## src/rtl/anton_bcd_display_pkg.sv

```systemverilog
// Shared definitions for the BCD display block: FSM encoding, digit count,
// iteration bound, 7-segment patterns and the double-dabble add-3 helper.
package anton_pkg;

    typedef enum logic {
        ST_IDLE = 1'b0,
        ST_CONV = 1'b1
    } state_e;

    localparam int NUM_DIGITS = 3;
    localparam int ITER_LAST  = 7;

    // Active-high segment patterns, bit 0 = a ... bit 6 = g.
    localparam logic [6:0] SEG_0     = 7'h3F;
    localparam logic [6:0] SEG_1     = 7'h06;
    localparam logic [6:0] SEG_2     = 7'h5B;
    localparam logic [6:0] SEG_3     = 7'h4F;
    localparam logic [6:0] SEG_4     = 7'h66;
    localparam logic [6:0] SEG_5     = 7'h6D;
    localparam logic [6:0] SEG_6     = 7'h7D;
    localparam logic [6:0] SEG_7     = 7'h07;
    localparam logic [6:0] SEG_8     = 7'h7F;
    localparam logic [6:0] SEG_9     = 7'h6F;
    localparam logic [6:0] SEG_BLANK = 7'h00;

    // Add 3 to every BCD digit that is 5 or more, ahead of the left shift.
    function automatic logic [11:0] bcd_add3(input logic [11:0] s);
        logic [11:0] r;
        r = s;
        for (int i = 0; i < NUM_DIGITS; i++) begin
            if (s[i*4 +: 4] >= 4'd5) begin
                r[i*4 +: 4] = s[i*4 +: 4] + 4'd3;
            end
        end
        return r;
    endfunction

endpackage

```

## src/rtl/anton_bcd_display_if.sv

```systemverilog
// Valid/ready product handshake from the multiplier stage.
interface anton_bcd_display_if;

    logic       in_valid;
    logic [7:0] in_data;
    logic       in_ready;

    modport master (output in_valid, output in_data, input  in_ready);
    modport slave  (input  in_valid, input  in_data, output in_ready);

endinterface

```

## src/rtl/anton_bcd_display_seg7.sv

```systemverilog
// Combinational BCD digit to 7-segment decoder with a blanking override.
module anton_seg7_decode
    import anton_pkg::*;
(
    input  logic [3:0] digit,
    input  logic       blank,
    output logic [6:0] seg
);

    // Pattern lookup; non-decimal codes and blanking both give a dark digit.
    always_comb begin
        seg = SEG_BLANK;
        if (!blank) begin
            case (digit)
                4'd0:    seg = SEG_0;
                4'd1:    seg = SEG_1;
                4'd2:    seg = SEG_2;
                4'd3:    seg = SEG_3;
                4'd4:    seg = SEG_4;
                4'd5:    seg = SEG_5;
                4'd6:    seg = SEG_6;
                4'd7:    seg = SEG_7;
                4'd8:    seg = SEG_8;
                4'd9:    seg = SEG_9;
                default: seg = SEG_BLANK;
            endcase
        end
    end

endmodule

```

## src/rtl/anton_bcd_display.sv

```systemverilog
// Accepts an 8-bit product, converts it to three BCD digits with a
// one-iteration-per-cycle double-dabble engine, holds the result and scans
// it onto a multiplexed 3-digit 7-segment display with leading-zero blanking.
module anton_bcd_display
    import anton_pkg::*;
#(
    parameter int SCAN_DIV = 1024
) (
    input  logic                      clk,
    input  logic                      reset_n,
    anton_bcd_display_if.slave        up,
    output logic                      busy,
    output logic                      bcd_valid,
    output logic [11:0]               bcd,
    output logic [1:0]                digit_sel,
    output logic [6:0]                seg
);

    localparam int PW = (SCAN_DIV > 2) ? $clog2(SCAN_DIV) : 1;

    state_e      state_q, state_d;
    logic [7:0]  shift_q, shift_d;
    logic [11:0] scratch_q, scratch_d;
    logic [2:0]  iter_q, iter_d;
    logic [11:0] bcd_q, bcd_d;
    logic        bcd_valid_q, bcd_valid_d;
    logic [11:0] scratch_adj;

    logic [PW-1:0] presc_q, presc_d;
    logic [1:0]    digit_sel_q, digit_sel_d;

    logic [3:0] cur_digit;
    logic       cur_blank;

    assign scratch_adj = bcd_add3(scratch_q);

    // Conversion FSM and datapath next-state.
    // NOTE: every variable gets a default before the case, so no path can infer a latch.
    always_comb begin
        state_d     = state_q;
        shift_d     = shift_q;
        scratch_d   = scratch_q;
        iter_d      = iter_q;
        bcd_d       = bcd_q;
        bcd_valid_d = 1'b0;
        case (state_q)
            ST_IDLE: begin
                if (up.in_valid) begin
                    state_d   = ST_CONV;
                    shift_d   = up.in_data;
                    scratch_d = '0;
                    iter_d    = '0;
                end
            end
            ST_CONV: begin
                {scratch_d, shift_d} = {scratch_adj, shift_q} << 1;
                iter_d               = iter_q + 3'd1;
                if (iter_q == 3'(ITER_LAST)) begin
                    bcd_d       = scratch_d;
                    bcd_valid_d = 1'b1;
                    state_d     = ST_IDLE;
                end
            end
            default: state_d = ST_IDLE;
        endcase
    end

    // Conversion state registers; reset aborts any conversion in flight.
    // NOTE: non-blocking assignments so every register samples pre-edge values.
    always_ff @(posedge clk or negedge reset_n) begin
        if (!reset_n) begin
            state_q     <= ST_IDLE;
            shift_q     <= '0;
            scratch_q   <= '0;
            iter_q      <= '0;
            bcd_q       <= '0;
            bcd_valid_q <= 1'b0;
        end else begin
            state_q     <= state_d;
            shift_q     <= shift_d;
            scratch_q   <= scratch_d;
            iter_q      <= iter_d;
            bcd_q       <= bcd_d;
            bcd_valid_q <= bcd_valid_d;
        end
    end

    // Free-running scan prescaler; the digit advances on each wrap.
    always_comb begin
        presc_d     = presc_q + PW'(1);
        digit_sel_d = digit_sel_q;
        if (presc_q == PW'(SCAN_DIV - 1)) begin
            presc_d     = '0;
            digit_sel_d = (digit_sel_q == 2'd2) ? 2'd0 : digit_sel_q + 2'd1;
        end
    end

    // Scan registers, independent of the conversion FSM.
    always_ff @(posedge clk or negedge reset_n) begin
        if (!reset_n) begin
            presc_q     <= '0;
            digit_sel_q <= '0;
        end else begin
            presc_q     <= presc_d;
            digit_sel_q <= digit_sel_d;
        end
    end

    // Select the active digit and apply leading-zero blanking.
    always_comb begin
        cur_digit = bcd_q[3:0];
        cur_blank = 1'b0;
        case (digit_sel_q)
            2'd1: begin
                cur_digit = bcd_q[7:4];
                cur_blank = (bcd_q[11:4] == 8'h00);
            end
            2'd2: begin
                cur_digit = bcd_q[11:8];
                cur_blank = (bcd_q[11:8] == 4'h0);
            end
            default: begin
                cur_digit = bcd_q[3:0];
                cur_blank = 1'b0;
            end
        endcase
    end

    anton_seg7_decode u_seg7 (
        .digit (cur_digit),
        .blank (cur_blank),
        .seg   (seg)
    );

    assign up.in_ready = (state_q == ST_IDLE);
    assign busy        = (state_q == ST_CONV);
    assign bcd_valid   = bcd_valid_q;
    assign bcd         = bcd_q;
    assign digit_sel   = digit_sel_q;

endmodule
```

## src/flat_wrapper.sv

```systemverilog
// flat-port wrapper written by rule: the top's interface ports become plain ports
module anton_bcd_display_flat import anton_pkg::*;
#(
    parameter int SCAN_DIV = 1024
)
  (clk, reset_n, busy, bcd_valid, bcd, digit_sel, seg, up_in_valid, up_in_data, up_in_ready);
  anton_bcd_display_if up_i ();
  input  logic clk;
  input  logic reset_n;
  output logic busy;
  output logic bcd_valid;
  output logic [11:0] bcd;
  output logic [1:0] digit_sel;
  output logic [6:0] seg;
  input wire logic [$bits(up_i.in_valid)-1:0] up_in_valid;
  input wire logic [$bits(up_i.in_data)-1:0] up_in_data;
  output wire logic [$bits(up_i.in_ready)-1:0] up_in_ready;
  assign up_i.in_valid = up_in_valid;
  assign up_i.in_data = up_in_data;
  assign up_in_ready = up_i.in_ready;
  anton_bcd_display #(.SCAN_DIV(SCAN_DIV)) u_core (.clk(clk), .reset_n(reset_n), .up(up_i), .busy(busy), .bcd_valid(bcd_valid), .bcd(bcd), .digit_sel(digit_sel), .seg(seg));
endmodule
```

## config.mk

```make
export PLATFORM = asap7
export DESIGN_NAME = anton_bcd_display_flat
export DESIGN_NICKNAME = d
export VERILOG_FILES = /design/src/rtl/anton_bcd_display_pkg.sv /design/src/rtl/anton_bcd_display_if.sv /design/src/rtl/anton_bcd_display_seg7.sv /design/src/rtl/anton_bcd_display.sv /design/src/flat_wrapper.sv
export SDC_FILE = /design/constraint.sdc
export NUM_CORES = 1
export LEC_CHECK = 0
export BUFFER_PORTS_ARGS = -buffer_cell BUFx2_ASAP7_75t_R
export CAP_MARGIN = 20
export CORE_ASPECT_RATIO = 1.25
export CORE_MARGIN = 1.2
export CORE_UTILIZATION = 59
export CORNER = WC
export CTS_CLUSTER_DIAMETER = 25
export DETAILED_ROUTE_END_ITERATION = 6
export PLACE_DENSITY = 0.79
export SYNTH_ARGS = -nofsm -noshare
export SYNTH_HDL_FRONTEND = slang
export SYNTH_HIERARCHICAL = 1
export SYNTH_MINIMUM_KEEP_SIZE = 0
export SYNTH_SLANG_ARGS = --single-unit
```

## constraint.sdc

```tcl
# times in ps, capacitances in fF
create_clock -name clk -period 460 [get_ports clk]
set_input_delay 46 -clock clk [delete_from_list [all_inputs] [get_ports clk]]
set_output_delay 46 -clock clk [all_outputs]
set_load 1 [all_outputs]
```

* Yosys cells after proc, flatten, opt, wreduce, memory -nomap -nowiden
Memories as Yosys holds them, arrays and structs flattened.
Cells that the tools add are included.
** Storage, ports and cells
- Output and inout port bits :: 24
- Bits in registers :: 49
- Latch bits :: 0
- Memory bits (writable) :: 0
- Input port bits :: 11
- Memories :: 1
- Memory bits (read-only) :: 112
** Memory list
- (name not given) :: depth 16, width 7, rd ports 1, clocked after Yosys merged registers in 0, write ports 0, RTL line anton_bcd_display_seg7.sv:14 : case (digit)
** Cells by class
- Add/subtract/negate cells :: 6
- Magnitude comparators :: 3
- Div/mod/pow operators :: 0
- Bitwise operators :: 1
- Multiplexer cells :: 19
- $mul :: 0
- Eq/ne operators :: 5
- Shifts and indexed selects :: 0
- Reductions and logical operators :: 3
** Operators with widths (count)
- $pmux W12 S2 :: 1
- $pmux W8 S2 :: 1
- $ge A4 B3 Y1 const B :: 3
- $mux W12 :: 1
- $add A10 B1 Y10 const B :: 1
- $eq A10 B10 Y1 const B :: 1
- $mux W10 :: 1
- $add A4 B2 Y4 const B :: 2
- $logic_not A8 Y1 :: 1
- $mux W4 :: 2
- $mux W8 :: 1
- $pmux W4 S2 :: 1
- $mux W7 :: 1
- $mux W3 :: 2
- $pmux W3 S2 :: 1
- $logic_not A4 Y1 :: 1
- $mux W1 :: 4
- $pmux W1 S2 :: 2
- $add A3 B1 Y3 const B :: 1
- $add A3 B2 Y3 const B :: 1
- $eq A3 B3 Y1 const B :: 1
- $add A2 B1 Y2 const B :: 1
- $eq A2 B1 Y1 const B :: 1
- $eq A2 B2 Y1 const B :: 1
- 4 further kinds :: 4

* Longest topological paths before layout
An unclocked memory read counts as a cell.
- Word-level depth :: 4
- Mapped depth :: 9
- Depth with buffers taken out :: 8

* Cells and area by module
The synthesis kept the hierarchy.
** By module, submodules not included
- anton_bcd_display :: area each 36.465 µm², instances 1, cells each 238, sequential area each 18.575 µm²
- anton_seg7_decode :: area each 2.843 µm², instances 1, cells each 30, sequential area each 0.000 µm²

* Worst setup path after synthesis
No wires, ideal clock.
- Kind :: reg-to-output
- Start :: register u_core.digit_sel_q[1] (netlist: u_core/digit_sel[1])
- End :: output seg[4]
- Path slack :: 7.9 ps
- Data required time :: 414.0 ps
- Path buffers :: 1
- Stages on the path, launching flop included :: 10
- Arrival :: 406.1 ps
- Path through :: DFFASRHQNx1 -> INVx1 -> AND2x2 -> NOR2x1 -> AO21x1 -> BUFx6f -> OR2x6 -> OA21x2 -> OR3x1 -> INVx2
** Between the ends
- Word-level cells in the longest chain between the ends :: 4
- Elaborated cells between the ends (all ways) :: 6
** RTL lines
- from (decl) :: RTL line anton_bcd_display.sv:30 : logic [1:0] digit_sel_q, digit_sel_d;
- from (signal assigned) :: RTL line anton_bcd_display.sv:105 : digit_sel_q <= digit_sel_d;
- $eq A2 B2 Y1 / $eq A2 B1 Y1 (equally long branches) :: RTL line anton_bcd_display.sv:113 : case (digit_sel_q)
- $pmux W4 S2 * :: RTL line anton_bcd_display.sv:113
- via u_core.cur_digit[2] :: RTL line anton_bcd_display.sv:32 : logic [3:0] cur_digit;
- $mem_v2 Z16 W7 *
- $mux W7 * :: RTL line anton_bcd_display_seg7.sv:13 : if (!blank) begin
- to (decl) :: RTL line flat_wrapper.sv:14 : output logic [6:0] seg;
Mark *: on every way through the listed nets, which the timed path passes. The rest lies on a longest branch.

* Final worst setup path
- Start :: register u_core.digit_sel_q[0] (netlist: u_core/digit_sel[0])
- End :: output seg[4]
Same word-level chain as after synthesis.

==> metrics.txt <==
# TYPE chip_impl_metric gauge
chip_impl_info{name="run_status",value="finished, violations left"} 1
chip_impl_info{name="violated_checks",value="setup timing"} 1
chip_impl_info{name="ys_dominant_reg_cell",value="DFFASRHQNx1"} 1
chip_impl_info{name="worst_hold_path_type",value="input port to flop"} 1
chip_impl_metric{name="die_x",unit="um"} 9.70
chip_impl_metric{name="core_area",unit="sq um"} 64.5
chip_impl_metric{name="yosys_warnings",unit=""} 34
chip_impl_metric{name="drv_cap",unit=""} 0
chip_impl_metric{name="io-pin-count",unit=""} 35
chip_impl_metric{name="critical_path.max_stage_delay",unit="ps"} 112
chip_impl_metric{name="power_per_cell_area",unit="nW/um^2"} 10500
chip_impl_info{name="cp_top_family",value="simple AND/OR/NAND/NOR gates"} 1
chip_impl_info{name="synth_most_common_cell",value="DFFASRHQNx1"} 1
chip_impl_info{name="yosys-top-cells-area",value="DFFASRHQNx1 47%, AOI21x1 5.3%, OA21x2 4.9%, NAND2x1 4.9%, AO21x1 4.7%"} 1
chip_impl_metric{name="synth_sequential_area_ratio",unit=""} 0.473
chip_impl_info{name="timing.critical_path.cells",value="INVx1 -> AND2x4 -> AO22x2 -> AO21x2 -> OR2x6 -> OA21x2 -> OR3x1 -> INVx2 -> BUFx3"} 1
chip_impl_metric{name="layout_worst_path_cycle_share",unit=""} 1.21
chip_impl_metric{name="place_ws",unit="ps"} 3.99
chip_impl_metric{name="gpl.final_weighted_congestion",unit=""} 0.553
chip_impl_metric{name="ys_types",unit=""} 31
chip_impl_metric{name="initial_utilization",unit=""} 0.610
chip_impl_metric{name="synth_register_bits",unit=""} 49
chip_impl_metric{name="final_nets",unit=""} 376
chip_impl_metric{name="detail-route-antenna-nets",unit=""} 0
chip_impl_metric{name="path_max_fanout",unit=""} 6
chip_impl_metric{name="final_period_minus_worst_setup_slack",unit="ps"} 558
chip_impl_metric{name="cts_max_path_buffers",unit=""} 2
chip_impl_metric{name="ir_worst_vdd",unit="mV"} 2.63
chip_impl_metric{name="fmax",unit="GHz"} 1.79
chip_impl_metric{name="routed-via-count",unit=""} 2701
chip_impl_metric{name="clock-skew-final",unit="ps"} 10.5
chip_impl_metric{name="synth_async_sr_flop_share",unit=""} 1.00
chip_impl_metric{name="detailedRoute.firstPassIterationCount",unit=""} 4
chip_impl_metric{name="worstPathBufferInverterCount",unit=""} 3
chip_impl_info{name="dominant_combinational_cell_family_by_area_after_synthesis",value="compound AO/OA/AOI/OAI gates"} 1
chip_impl_info{name="timing.critical_path.from_type",value="flop"} 1
chip_impl_metric{name="drt_iter0_drc",unit=""} 62
chip_impl_metric{name="clock_buffers_created_by_tritoncts",unit=""} 5
chip_impl_info{name="hold_path.startpoint",value="up_in_data[7]"} 1
chip_impl_info{name="tritoncts",value="built"} 1
chip_impl_metric{name="groute.usage.overall",unit=""} 0.0743
chip_impl_metric{name="p_leak",unit="nW"} 464
chip_impl_metric{name="final.fill_count",unit=""} 360
chip_impl_info{name="setup_repair_after_global_routing_missed_its_margin",value="yes"} 1
chip_impl_metric{name="cts.htree.levels",unit=""} 2
chip_impl_metric{name="register_clock_pin_slew_on_the_reported_worst_setup_and_hold_paths",unit="ps"} 64
chip_impl_info{name="regToRegStartpoint",value="u_core/busy"} 1
chip_impl_info{name="ys_top_cells_by_count",value="49 x DFFASRHQNx1, 29 x INVx1, 22 x NAND2x1, 21 x AO21x1, 19 x OA21x2"} 1
chip_impl_metric{name="drive_gt1_frac",unit=""} 0.383
chip_impl_metric{name="maxSlewHeadroom",unit=""} 0.412
chip_impl_metric{name="final_number_of_setup_violating_endpoints",unit=""} 7
chip_impl_metric{name="cts.sinks",unit=""} 49
chip_impl_metric{name="routed_wire_length_per_instance",unit="um"} 1.54
chip_impl_metric{name="die_h",unit="um"} 11.5
chip_impl_metric{name="rows",unit=""} 33
chip_impl_metric{name="place.detailed.hpwl",unit="um"} 498
chip_impl_info{name="worst_setup_path_startpoint",value="u_core/digit_sel[0]"} 1
chip_impl_metric{name="timing.final.ws_setup",unit="ps"} -97.5
chip_impl_metric{name="syn_area",unit="sq um"} 39.3
chip_impl_metric{name="syn2layout_area_growth",unit="%"} 20.4
chip_impl_metric{name="netlist_instances",unit=""} 268
chip_impl_metric{name="worstPathRequired",unit="ps"} 414
chip_impl_metric{name="report.final.hold_viol_count",unit=""} 0
chip_impl_metric{name="yosys.area_share.xor_xnor",unit=""} 0.0330
chip_impl_metric{name="globalRouteOverflowTotal",unit=""} 0
chip_impl_info{name="synthDominantAreaCellType",value="DFFASRHQNx1"} 1
chip_impl_metric{name="avgViaCountPerCell",unit=""} 6.25
chip_impl_metric{name="stdcell_area",unit="sq um"} 47.3
chip_impl_metric{name="final_routed_wirelength_across_all_metal_layers",unit="um"} 664
chip_impl_metric{name="yosys.area_share.adder",unit=""} 0
chip_impl_info{name="clockRootBuffer",value="BUFx2"} 1
chip_impl_info{name="timing.critical_path.slowest_stage_cell",value="DFFASRHQNx1"} 1
chip_impl_info{name="worstSetupPathType",value="flop to primary output"} 1
chip_impl_metric{name="drv_slew",unit=""} 0
chip_impl_metric{name="syn-mean-instance-area",unit="sq um"} 0.147
chip_impl_metric{name="antenna_cells_inserted",unit=""} 0
chip_impl_metric{name="cp.arrival",unit="ps"} 512
chip_impl_metric{name="first_global_vias",unit=""} 2581
chip_impl_metric{name="worst-slew-pin-transition",unit="ps"} 188
chip_impl_metric{name="first_pass_grt_wire_length",unit="um"} 1130
chip_impl_metric{name="clock_latency",unit="ps"} 84
chip_impl_metric{name="placed_area",unit="sq um"} 45.2
chip_impl_metric{name="remaining_drc_errors",unit=""} 0
chip_impl_metric{name="number_of_port_buffers",unit=""} 34
chip_impl_metric{name="synth_top_area_frac",unit=""} 0.473
chip_impl_metric{name="die_area",unit="sq um"} 112
chip_impl_metric{name="final.setup.tns",unit="ps"} -636
chip_impl_metric{name="synth-compound-area-share",unit=""} 0.259
chip_impl_info{name="timing.critical_path.to_type",value="primary output"} 1
chip_impl_metric{name="pin_count_of_the_biggest_net_entering_global_routing",unit=""} 31
chip_impl_metric{name="post_synth_and_or_nand_nor_area_fraction",unit=""} 0.158
## layout make-up
| cell class | count | area [sq um] | area share |
|---|---|---|---|
| clock buffer | 8 | 0.846 | 0.0179 |
| inverter | 33 | 1.56 | 0.0330 |
| multi-input combinational | 169 | 17.9 | 0.379 |
| sequential | 49 | 18.6 | 0.392 |
| tap | 66 | 1.92 | 0.0407 |
| tie | 49 | 2.14 | 0.0453 |
| timing repair buffer | 58 | 4.37 | 0.0924 |
## per-layer routing
layer / wire [um] / GRT usage / part of all wire
M6: 0 / 0 / 0
M2: 250 / 0.157 / 0.38
M4: 42 / 0.0205 / 0.063
M7: 0 / 0 / 0
M5: 13 / 0.0194 / 0.020
M3: 358 / 0.162 / 0.54
## sequential cells by signal (all words and copies together) (netlist names)
register	flops
u_core/bcd	12
u_core/iter_q	3
u_core/bcd_valid	1
u_core/busy	1
u_core/scratch_q	12
u_core/digit_sel	2
u_core/presc_q	10
u_core/shift_q	8
## worst paths after layout
path,to,slack (ps),depth (start not counted)
max in group asynchronous,u_core/bcd[6],394,3
setup reg to reg,u_core/bcd[3],30,5
hold reg to reg,u_core/shift_q[3],78,1
hold / removal,u_core/shift_q[7],8,4
min in group asynchronous,u_core/scratch_q[11],19,3
setup / recovery,seg[4],-98,9
## where the power goes
| group | internal (mW) | switching [mW] | total, mW |
|---|---|---|---|
| Combinational | 0.145 | 0.124 | 0.270 |
| Sequential | 0.139 | 0.0355 | 0.174 |
| Clock | 0.0247 | 0.0297 | 0.0544 |
| Total | 0.309 | 0.189 | 0.498 |
## kinds of logic (layout without fill, tap and decap cells)
family | after synthesis | in the layout
buffers and inverters | 49 | 99
XOR/XNOR | 8 | 8
flip-flops | 49 | 49
AND/OR/NAND/NOR | 68 | 68
other | 1 | 49
AO/OA/AOI/OAI | 93 | 93
## per-stage QoR
step	utilization	hold slack, ps	power [mW]	instances
2_1_floorplan	-	17.8	0.386	316
3_3_place_gp	0.701	73.1	0.429	412
3_5_place_dp	0.701	74.9	0.433	412
4_1_cts	0.733	4.70	0.499	431
5_1_grt	0.734	1.94	0.519	432
6_report	0.734	7.70	0.498	432
## placed cells by master (no fill, tap or decap), types with 2 or more instances in the layout
| cell | instances |
|---|---|
| NAND2x1 | 22 |
| AND4x1 | 2 |
| OA211x2 | 12 |
| OA21x2 | 19 |
| BUFx10 | 2 |
| BUFx2 | 54 |
| OAI21x1 | 10 |
| OR4x1 | 2 |
| AO21x2 | 4 |
| OR2x2 | 3 |
| INVx2 | 8 |
| AO21x1 | 18 |
| TIEHIx1 | 49 |
| OR3x1 | 13 |
| XOR2x2 | 6 |
| AO32x1 | 2 |
| BUFx3 | 10 |
| INVx1 | 25 |
| OAI22x1 | 5 |
| AND2x4 | 2 |
| AO22x2 | 2 |
| AND3x1 | 6 |
| AND2x2 | 13 |
| AO22x1 | 2 |
| AOI21x1 | 18 |
| DFFASRHQNx1 | 49 |
## worst register-to-register path, stage by stage, from the launching register on
cell         delay, ps
DFFASRHQNx1        122
OR3x1               45
OR2x2               66
INVx2               62
OA211x2             83
AOI21x1             20
## what timing repair did
item / CTS / global route
resized for setup: 17 / 1
endpoints found under the setup margin: 8 / 7
gates cloned: 0 / 0
pin swaps: 3 / 0
hold buffers: 3 / 0
setup buffers: 8 / 1
endpoints found under the hold margin: 20 / 0
Note: power is estimated with default switching activity, not from simulation.
